$ cat src/rtl/io_guard.sv
// Z80 I/O port policing: checks each I/O cycle against a hypervisor permission mask,
// flags disallowed accesses and captures the first offending access outside trap state.
module io_guard #(
  parameter int unsigned SYNC_STAGES = 2
) (
  input  logic        clk,
  input  logic        rst_n,
  input  logic        iorq_n,
  input  logic        rd_n,
  input  logic        wr_n,
  input  logic        m1_n,
  input  logic [7:0]  addr,
  input  logic [7:0]  data_in,
  input  logic        trap_state,
  input  logic        virtual_enabled,
  input  logic        cfg_we,
  input  logic [1:0]  cfg_sel,
  input  logic [7:0]  cfg_data,
  output logic        io_violation,
  output logic        cap_valid,
  output logic        cap_overrun,
  output logic [7:0]  cap_port,
  output logic [7:0]  cap_data,
  output logic        cap_dir,
  output logic [15:0] perm_mask
);

  typedef enum logic [2:0] {
    StIdle,
    StArm,
    StCheck,
    StActive,
    StWaitEnd
  } state_e;

  state_e state_q, state_d;

  logic [SYNC_STAGES-1:0] iorq_sync_q, rd_sync_q, wr_sync_q, m1_sync_q;
  logic [SYNC_STAGES-1:0] fill_q;
  logic                   block_q;
  logic                   io_violation_q;
  logic                   cap_valid_q, cap_overrun_q, cap_dir_q;
  logic [7:0]             cap_port_q, cap_data_q;
  logic [15:0]            perm_mask_q;

  logic iorq_s, rd_s, wr_s, m1_s;
  logic strobe, io_start, allowed, do_capture, cap_clear;

  assign iorq_s = iorq_sync_q[SYNC_STAGES-1];
  assign rd_s   = rd_sync_q[SYNC_STAGES-1];
  assign wr_s   = wr_sync_q[SYNC_STAGES-1];
  assign m1_s   = m1_sync_q[SYNC_STAGES-1];

  assign strobe     = !rd_s || !wr_s;
  // block_q keeps a cycle that straddles reset from being checked half-way through
  assign io_start   = !iorq_s && m1_s && !block_q;
  assign allowed    = perm_mask_q[addr[7:4]] || !virtual_enabled;
  assign do_capture = (state_q == StCheck) && !allowed && !trap_state;
  assign cap_clear  = cfg_we && (cfg_sel == 2'd2);

  always_comb begin
    state_d = state_q;
    unique case (state_q)
      StIdle: begin
        if (io_start) state_d = strobe ? StCheck : StArm;
      end
      StArm: begin
        if (iorq_s)      state_d = StIdle;
        else if (strobe) state_d = StCheck;
      end
      StCheck: begin
        state_d = allowed ? StWaitEnd : StActive;
      end
      StActive, StWaitEnd: begin
        if (iorq_s) state_d = StIdle;
      end
      default: state_d = StIdle;
    endcase
  end

  always_ff @(posedge clk) begin
    if (!rst_n) begin
      iorq_sync_q <= '1;
      rd_sync_q   <= '1;
      wr_sync_q   <= '1;
      m1_sync_q   <= '1;
      fill_q      <= '0;
      block_q     <= 1'b1;
      state_q     <= StIdle;
      io_violation_q <= 1'b0;
    end else begin
      iorq_sync_q <= {iorq_sync_q[SYNC_STAGES-2:0], iorq_n};
      rd_sync_q   <= {rd_sync_q[SYNC_STAGES-2:0], rd_n};
      wr_sync_q   <= {wr_sync_q[SYNC_STAGES-2:0], wr_n};
      m1_sync_q   <= {m1_sync_q[SYNC_STAGES-2:0], m1_n};
      // fill_q marks when the synchronizer output reflects real post-reset samples
      fill_q      <= {fill_q[SYNC_STAGES-2:0], 1'b1};
      if (fill_q[SYNC_STAGES-1] && iorq_s) block_q <= 1'b0;
      state_q        <= state_d;
      io_violation_q <= (state_d == StActive);
    end
  end

  always_ff @(posedge clk) begin
    if (!rst_n) begin
      perm_mask_q <= '0;
    end else if (cfg_we) begin
      if (cfg_sel == 2'd0) perm_mask_q[7:0]  <= cfg_data;
      if (cfg_sel == 2'd1) perm_mask_q[15:8] <= cfg_data;
    end
  end

  always_ff @(posedge clk) begin
    if (!rst_n) begin
      cap_valid_q   <= 1'b0;
      cap_overrun_q <= 1'b0;
      cap_port_q    <= '0;
      cap_data_q    <= '0;
      cap_dir_q     <= 1'b0;
    end else if (do_capture) begin
      // A clear on the capture edge frees the slot for this capture
      if (!cap_valid_q || cap_clear) begin
        cap_valid_q   <= 1'b1;
        cap_overrun_q <= 1'b0;
        cap_port_q    <= addr;
        cap_data_q    <= !wr_s ? data_in : 8'h00;
        cap_dir_q     <= !wr_s;
      end else begin
        cap_overrun_q <= 1'b1;
      end
    end else if (cap_clear) begin
      cap_valid_q   <= 1'b0;
      cap_overrun_q <= 1'b0;
    end
  end

  assign io_violation = io_violation_q;
  assign cap_valid    = cap_valid_q;
  assign cap_overrun  = cap_overrun_q;
  assign cap_port     = cap_port_q;
  assign cap_data     = cap_data_q;
  assign cap_dir      = cap_dir_q;
  assign perm_mask    = perm_mask_q;

endmodule
$ cat config.mk
export PLATFORM = asap7
export DESIGN_NAME = io_guard
export DESIGN_NICKNAME = d
export VERILOG_FILES = /design/src/rtl/io_guard.sv
export SDC_FILE = /design/constraint.sdc
export NUM_CORES = 1
export LEC_CHECK = 0
export BUFFER_PORTS_ARGS = -buffer_cell BUFx2_ASAP7_75t_R
export CORE_MARGIN = 1.5
export CORE_UTILIZATION = 48
export CORNER = BC
export DETAILED_ROUTE_END_ITERATION = 8
export GPL_TIMING_DRIVEN = 0
export PLACE_DENSITY = 0.78
export SLEW_MARGIN = 25
export SYNTH_ARGS = -nofsm -noshare
export SYNTH_HDL_FRONTEND = slang
export SYNTH_SLANG_ARGS = --single-unit
$ cat constraint.sdc
# times in ps, capacitances in fF
create_clock -name clk -period 199 [get_ports clk]
set_input_delay 39.8 -clock clk [delete_from_list [all_inputs] [get_ports clk]]
set_output_delay 39.8 -clock clk [all_outputs]
set_load 5 [all_outputs]
==> reports/qor.yml, run 1 <==
worst_setup_path:
  startpoint_type: "flop"
  worstSetupEndpoint: "cap_port[2]"
  critPathMaxStageDelay_ps: 46
  path_class: "flop to flop"
  reg2reg_to: "cap_port[2]"
  crit_fanout: 6
  reg2reg_slack_ps: -1
  timing.rr.start: "perm_mask[11]"
  cp-end-kind: "flop"
  required_ps: 242
  cp_common_cell: "BUFx6f"
  cpMaxStageDelayCell: "DFFHQNx1"
  cp_cell_sequence: "AND2x4, AO21x1, AO32x1, OA221x2, BUFx6f, BUFx6f, AND4x1, AO21x2"
  startpoint: "perm_mask[11]"
  crit_arrival_ps: 243
  rr_worst_depth: 8
drt:
  totalWireLength_um: 666
  num_vias: 2395
  drc: 0
  routedWlPerCell_um: 1.64
  drtIter0Drc: 70
  drt_pass1_iterations: 3
  m3RoutedLength_um: 285
  wl_m2_um: 268
  via_per_inst: 5.88
  postRouteAntennaNets: 0
  wl_m4_um: 67
global_route:
  grt_pass1_vias: 2319
  grt_use_total_pct: 6.51
  grt_overflow: 0
  grt_max_degree: 17
  grt_pass1_wl_mm: 1.04
synth:
  synthesis.instances: 260
  synth_cell_types: 28
  syn_area_um2: 33.0
  ys_seq_area_share_pct: 44.2
  syn_nets: 295
  synth_top_cell_by_area: "DFFHQNx1"
  yosysTopAreaCellShare_pct: 44.2
  ys_seq_elements: 50
  yosys_warnings: 1
  synth.area.top_cells: "DFFHQNx1 (44%), AND2x2 (7.2%), INVx1 (6.8%)"
  avgSynthCellArea_um2: 0.127
timing:
  tightest_slew_ps: 43.0
  post-route-min-period_ps: 200
  rsz0062_at_grt: "true"
  fin_worst_skew_ps: 5.10
  maxSlewHeadroom_pct: 86.6
  finalHoldViolations: 0
  fin_crit_sh_pct: 100
  fmax_ghz: 5.00
  setup_ws_ps: -0.991
  slew_violations: 0
  setup_viol: 4
floorplanning:
  die_w_um: 11.3
  die_h_um: 11.3
  core-area_um2: 66.9
  pin_count: 71
  initial_core_util_pct: 49.3
  fp.dieArea_um2: 127
  num_rows: 30
placement:
  placedCellCount: 389
  numPortBuffers: 69
  place_ws_ps: -16.3
  place_hpwl_um: 511
  placed_area_um2: 40.1
  routabilityCongestion: 0.518
hold_path:
  hold_class: "input port to flop"
  hold_depth: 3
  hold_start: "m1_n"
pwr:
  pwr_density_cell_nw_per_um2: 16200
  leakage_nw: 27.8
  ir_drop_mv: 4.99
run_status:
  violations: "negative setup slack"
  status: "complete, but fails checks"
final_layout:
  fill_cells: 379
  drive_gt1_share_pct: 49.3
  post-route-cell-area_um2: 41.6
  area_delta_synth_final_pct: 26.1
  nNetsFinal: 381
  finalNonFillerCells: 407
  layout_common_cells: "BUFx2 (90), INVx1 (51), DFFHQNx1 (50)"
  antenna_cells: 0
  final_common_cell: "BUFx2"
clock_network:
  numCtsBuffers: 5
  clk_path_buf_depth: 2
  cts_tree: "built"
  clock-sinks: 50
  clk_latency_ps: 44
  h-tree-depth: 2
  path_clk_slew_ps: 35
  cts_root_buf: "BUFx2"
run:
  cap_violations: 0
cells in the mapped netlist (all sizes together):
cell type,count
NAND2,26
AND4,11
NOR2,4
OA21,1
AND5,8
INV,52
BUF,18
AO21,26
AO32,3
OA221,1
OR2,2
OR3,2
AO31,1
AND2,28
AND3,4
OA211,17
OAI21,1
DFFHQN,50
AO211,4
OA22,1
power breakdown:
part / internal (mW) / switching, mW
Sequential: 0.388 / 0.00818
Combinational: 0.0519 / 0.0514
Clock: 0.0455 / 0.129
worst min path at each step:
stage                     endpoint
CTS                   m1_sync_q[0]
global route        iorq_sync_q[0]
floorplan           iorq_sync_q[1]
global placement    iorq_sync_q[1]
detailed placement    wr_sync_q[1]
finish                m1_sync_q[0]
cell type report:
cell class / count / area [um^2] / share of cell area, %
inverter: 52 / 2.32 / 5.57
timing repair buffer: 79 / 5.92 / 14.2
sequential: 50 / 14.6 / 35.1
clock inverter: 3 / 0.248 / 0.596
tap: 60 / 1.75 / 4.21
clock buffer: 5 / 0.365 / 0.876
buffer: 18 / 1.85 / 4.45
multi-input combinational: 140 / 14.6 / 35.0
worst max-delay path, delay by kind of cell, from the launching register on:
kind            cells  cell delay (ps)
simple gates        2               30
flops               1               46
compound gates      4               91
buf+inv             2               33
cells by family (layout without fill, tap and decap cells):
logic type | Yosys count | in the layout | synth area share (%)
flip-flops | 50 | 50 | 44.2
AND/OR/NAND/NOR | 85 | 85 | 24.1
buffers and inverters | 70 | 157 | 12.0
AO/OA/AOI/OAI | 55 | 55 | 19.7
repair_timing:
action / 4_1_cts / 5_1_grt
endpoints found under the hold margin: 1 / 1
hold buffers: 1 / 1
gates cloned: 2 / 0
gates resized for setup: 2 / 0
setup buffers: 5 / 1
endpoints found under the setup margin: 10 / 18
pin swaps: 3 / 3
sequential cells by signal (all words and copies together) (netlist names), 2 cells and up:
signal and flops:
m1_sync_q 2, cap_data 8, rd_sync_q 2, wr_sync_q 2
perm_mask 16, iorq_sync_q 2, cap_port 8, fill_q 2
state_q 3
through the flow:
| step | power (mW) | hold slack, ps | util (%) | TNS, ps |
|---|---|---|---|---|
| floorplan | 0.479 | 30.4 | - | -29.7 |
| global placement | 0.509 | 30.4 | 59.9 | -218 |
| detailed placement | 0.510 | 30.8 | 59.9 | -220 |
| CTS | 0.677 | 1.94 | 61.9 | -19.9 |
| global route | 0.693 | 0.604 | 62.2 | -29.0 |
| finish | 0.674 | 2.72 | 62.2 | -3.00 |
per-layer routing:
metal,global-route usage (%),share of wire (%)
M2,14.2,40
M3,11.8,43
M4,2.70,10
M5,3.42,6.8
M6,0,0
M7,0,0
Power figures use the tool's default switching activity.
==> inputs of run 2 (changes only) <==
--- a/config.mk
+++ b/config.mk
@@ -12,6 +12,7 @@
 export DETAILED_ROUTE_END_ITERATION = 8
 export GPL_TIMING_DRIVEN = 0
 export PLACE_DENSITY = 0.78
+export REMOVE_ABC_BUFFERS = 1
 export SLEW_MARGIN = 25
 export SYNTH_ARGS = -nofsm -noshare
 export SYNTH_HDL_FRONTEND = slang
==> reports/qor.yml, run 2 (synthesis results as in run 1) <==
timing:
  maxSlewHeadroom_pct: 44.7
  setup_viol: 0
  holdWs_ps: 3.83
  fmax_ghz: 5.13
  tns_ps: 0
  post-route-min-period_ps: 195
  setup_ws_ps: 4.19
  fin_worst_skew_ps: 3.24
  tightest_slew_ps: 177
  finalHoldViolations: 0
  rsz0062_at_grt: "true"
  slew_violations: 0
  fin_crit_sh_pct: 97.9
clock_network:
  path_clk_slew_ps: 33
  clock-sinks: 50
  cts_hold_buf: 0
  cts_root_buf: "BUFx2"
  cts_tree: "built"
  clk_latency_ps: 42
  h-tree-depth: 2
  clk_path_buf_depth: 2
  numCtsBuffers: 5
global_route:
  grt_pass1_vias: 2247
  grt_max_degree: 67
  grt_overflow: 0
  grt_pass1_wl_mm: 1.02
  grt_use_total_pct: 6.17
worst_setup_path:
  cp_cell_sequence: "AND2x2, AO211x2, AO32x1, OA221x2, NAND2x2, BUFx6f, AO21x2"
  required_ps: 234
  cp-end-kind: "flop"
  reg2reg_slack_ps: 4
  path_buf_inv: 1
  cpMaxStageDelayCell: "DFFHQNx1"
  path_class: "flop to flop"
  crit_arrival_ps: 229
  crit_family: "compound AO/OA/AOI/OAI gates"
  critPathMaxStageDelay_ps: 42
  startpoint_type: "flop"
  crit_fanout: 8
floorplanning:
  pin_count: 71
  num_rows: 30
  die_h_um: 11.3
  die_w_um: 11.3
  fp.dieArea_um2: 127
  core-area_um2: 66.9
  initial_core_util_pct: 49.3
drt:
  drc: 0
  totalWireLength_um: 641
  drt_pass1_iterations: 3
  drtIter0Drc: 70
  num_vias: 2346
  via_per_inst: 5.97
  postRouteAntennaNets: 0
  routedWlPerCell_um: 1.63
placement:
  place_ws_ps: -55.5
  numPortBuffers: 70
  place_hpwl_um: 461
  routabilityCongestion: 0.517
  placed_area_um2: 38.2
pwr:
  total_power_uw: 768
  ir_drop_mv: 6.35
  leakage_nw: 26.9
  pwr_density_cell_nw_per_um2: 18800
final_layout:
  final_common_cell: "BUFx2"
  layout_common_cells: "BUFx2 (75), INVx1 (51), DFFHQNx1 (50)"
  nNetsFinal: 367
  drive_gt1_share_pct: 47.1
  area_delta_synth_final_pct: 23.6
  antenna_cells: 0
  largest_register_ffs: 16
  post-route-cell-area_um2: 40.8
run_status:
  status: "finished, final reports clean"
hold_path:
  hold_class: "input port to flop"
run:
  cap_violations: 0
[run 2: cell count changes in the layout (fill, tap and decap cells not counted), moves of 2 or more]
cell / previous run / this run
BUFx2: 90 / 75
AND2x2: 25 / 27
AND2x4: 3 / 1
BUFx12f: 2 / 0
BUFx3: 7 / 9
INVx3: 2 / 0
[run 2: metal layers]
metal / wire length [um] / global-route usage, % / vias to the layer above
M1: - / - / 995
M3: 279 / 11.4 / 126
M5: 34 / 2.49 / 0
M7: 0 / 0 / -
M6: 0 / 0 / 0
M4: 64 / 2.70 / 32
M2: 262 / 13.6 / 1193
[run 2: worst paths after layout]
kind                        from        endpoint  depth (start not counted)
setup / recovery    perm_mask[9]     cap_port[3]                          7
hold / removal              rd_n    rd_sync_q[0]                          3
setup reg to reg    perm_mask[9]     cap_port[3]                          7
hold reg to reg   iorq_sync_q[0]  iorq_sync_q[1]                          1
[run 2: worst register-to-register path: stages, from the launching register on]
cell and delay, ps:
DFFHQNx1 42, AND2x2 17, AO211x2 16, AO32x1 28, OA221x2 35, NAND2x2 16
BUFx6f 18, AO21x2 16
[run 2: report_power, final]
part	switching, mW	internal, mW	total [mW]
Combinational	0.0507	0.0488	0.0995
Sequential	0.00852	0.388	0.397
Clock	0.124	0.148	0.272
[run 2: final cells by class]
cell class              count  area (um^2)
multi-input cells         141         14.7
flip-flops and latches     50         14.6
clock buffers               8         1.15
repair buffers             82         6.33
well taps                  60         1.75
fillers                   359         26.1
inverters                  52         2.29
[run 2: timing repair]
| action | in CTS | in global routing |
|---|---|---|
| cloned | 1 | 0 |
| setup buffers | 9 | 3 |
| pin swaps | 2 | 2 |
| setup endpoints to repair | 18 | 5 |
| resized for setup | 0 | 0 |
| endpoints found under the hold margin | 0 | 0 |
[run 2: stage by stage]
step                      instances  util, %
final                           393     60.9
after global routing            393     60.9
after CTS                       390     60.5
after detailed placement        372     57.0
after global placement          372     57.0
after floorplan                 242        -
==> inputs of run 3 (changes only) <==
--- a/config.mk
+++ b/config.mk
@@ -13,6 +13,7 @@
 export GPL_TIMING_DRIVEN = 0
 export PLACE_DENSITY = 0.78
 export REMOVE_ABC_BUFFERS = 1
+export SETUP_SLACK_MARGIN = 50.0
 export SLEW_MARGIN = 25
 export SYNTH_ARGS = -nofsm -noshare
 export SYNTH_HDL_FRONTEND = slang
==> reports/qor.yml, run 3 (synthesis results as in run 1) <==
placement:
  routabilityCongestion: 0.517
  placedCellCount: 372
  place_ws_ps: -55.5
  place_hpwl_um: 461
  numPortBuffers: 70
timing:
  tightest_slew_ps: 164
  setup_viol: 0
  finalHoldViolations: 0
  rsz0062_at_grt: "true"
  maxSlewHeadroom_pct: 48.8
  fmax_ghz: 5.13
  holdWs_ps: 3.85
  fin_crit_sh_pct: 97.9
  post-route-min-period_ps: 195
  slew_violations: 0
  fin_worst_skew_ps: 3.14
  setup_ws_ps: 4.24
clock_network:
  cts_tree: "built"
  cts_root_buf: "BUFx2"
  numCtsBuffers: 5
  path_clk_slew_ps: 33
  clk_latency_ps: 42
  clock-sinks: 50
  h-tree-depth: 2
  clk_path_buf_depth: 2
worst_setup_path:
  crit_cells: 7
  startpoint_type: "flop"
  cp-end-kind: "flop"
  crit_arrival_ps: 230
  path_class: "flop to flop"
  timing.rr.start: "perm_mask[11]"
  path_buf_inv: 1
  crit_family: "compound AO/OA/AOI/OAI gates"
  cp_cell_sequence: "AND2x2, AO21x1, AO32x1, OA221x2, NAND2x2, BUFx6f, AO21x2"
  reg2reg_to: "cap_port[6]"
  cpMaxStageDelayCell: "DFFHQNx1"
  rr_worst_depth: 7
  crit_fanout: 8
  reg2reg_slack_ps: 4
  critPathMaxStageDelay_ps: 44
  required_ps: 234
drt:
  via_per_inst: 5.99
  routedWlPerCell_um: 1.62
  postRouteAntennaNets: 0
  drt_pass1_iterations: 3
  drc: 0
  totalWireLength_um: 659
  num_vias: 2437
  drtIter0Drc: 73
floorplanning:
  initial_core_util_pct: 49.3
  die_w_um: 11.3
  fp.dieArea_um2: 127
  num_rows: 30
  core-area_um2: 66.9
  die_h_um: 11.3
  pin_count: 71
global_route:
  grt_use_total_pct: 6.42
  grt_pass1_wl_mm: 1.06
  grt_pass1_vias: 2355
  grt_max_degree: 67
  grt_overflow: 0
final_layout:
  fill_cells: 337
  register_area_um2: 14.6
  drive_gt1_share_pct: 51.9
  final_util_pct: 64.5
  multi_input_area_um2: 14.7
  layout_common_cells: "DFFHQNx1 (50), BUFx2 (45), BUFx3 (43)"
  nNetsFinal: 381
  final_common_cell: "DFFHQNx1"
  finalNonFillerCells: 407
  area_delta_synth_final_pct: 30.8
  largest_register_ffs: 16
  antenna_cells: 0
pwr:
  ir_drop_mv: 6.37
  pwr_density_cell_nw_per_um2: 18200
  leakage_nw: 30.6
  total_power_uw: 784
hold_path:
  hold_start: "rd_n"
  hold_class: "input port to flop"
  whs_endpoint: "rd_sync_q[0]"
  hold_depth: 3
run:
  cap_violations: 0
run_status:
  status: "finished, final reports clean"
-- run 3: cell types whose count changed in the layout (fill, tap and decap cells not counted), sizes merged --
cell	delta
BUF	+14
-- run 3: layout make-up --
| type | instances | share of cell area [%] |
|---|---|---|
| Sequential cell | 50 | 33.8 |
| Timing Repair Buffer | 96 | 19.9 |
| Inverter | 52 | 5.64 |
| Tap cell | 60 | 4.05 |
| Multi-Input combinational cell | 141 | 34.0 |
| Clock buffer | 8 | 2.67 |
-- run 3: worst max-delay path by stage --
stage	startpoint	to
after detailed placement	addr[4]	cap_overrun
after global routing	perm_mask[11]	cap_port[7]
final	perm_mask[11]	cap_port[6]
after CTS	perm_mask[9]	cap_port[1]
after global placement	addr[4]	cap_overrun
after floorplan	perm_mask[13]	cap_overrun
-- run 3: timing repair --
action	CTS	global route
cloned	1	0
hold endpoints to repair	0	0
pin swaps	7	5
setup buffers	23	3
endpoints found under the setup margin	59	59
resized for setup	56	4
hold buffers	0	0
-- run 3: stage by stage --
stage	area [um^2]	setup TNS [ps]
after floorplan	31.3	-159
after global placement	38.2	-892
after detailed placement	38.2	-890
after CTS	42.8	0
after global routing	43.2	0
final	43.2	0
-- run 3: routing by layer --
| metal | GRT usage [%] | wire length (um) | vias up |
|---|---|---|---|
| M2 | 14.2 | 266 | 1246 |
| M7 | 0 | 0 | - |
| M3 | 12.0 | 292 | 134 |
| M5 | 2.49 | 33 | 0 |
| M6 | 0 | 0 | 0 |
| M1 | - | - | 1023 |
| M4 | 2.67 | 66 | 34 |
-- run 3: report_power, final --
group	leakage (nW)	switching, mW	internal (mW)	total, mW
clock network	0.989	0.124	0.148	0.272
registers	7.93	0.00805	0.388	0.396
logic	21.7	0.0546	0.0607	0.115
total	30.6	0.187	0.597	0.784
-- run 3: worst reg2reg max path: stages, from the launching register on --
cell      delay [ps]
DFFHQNx1          44
AND2x2            18
AO21x1            15
AO32x1            27
OA221x2           34
NAND2x2           16
BUFx6f            18
AO21x2            16
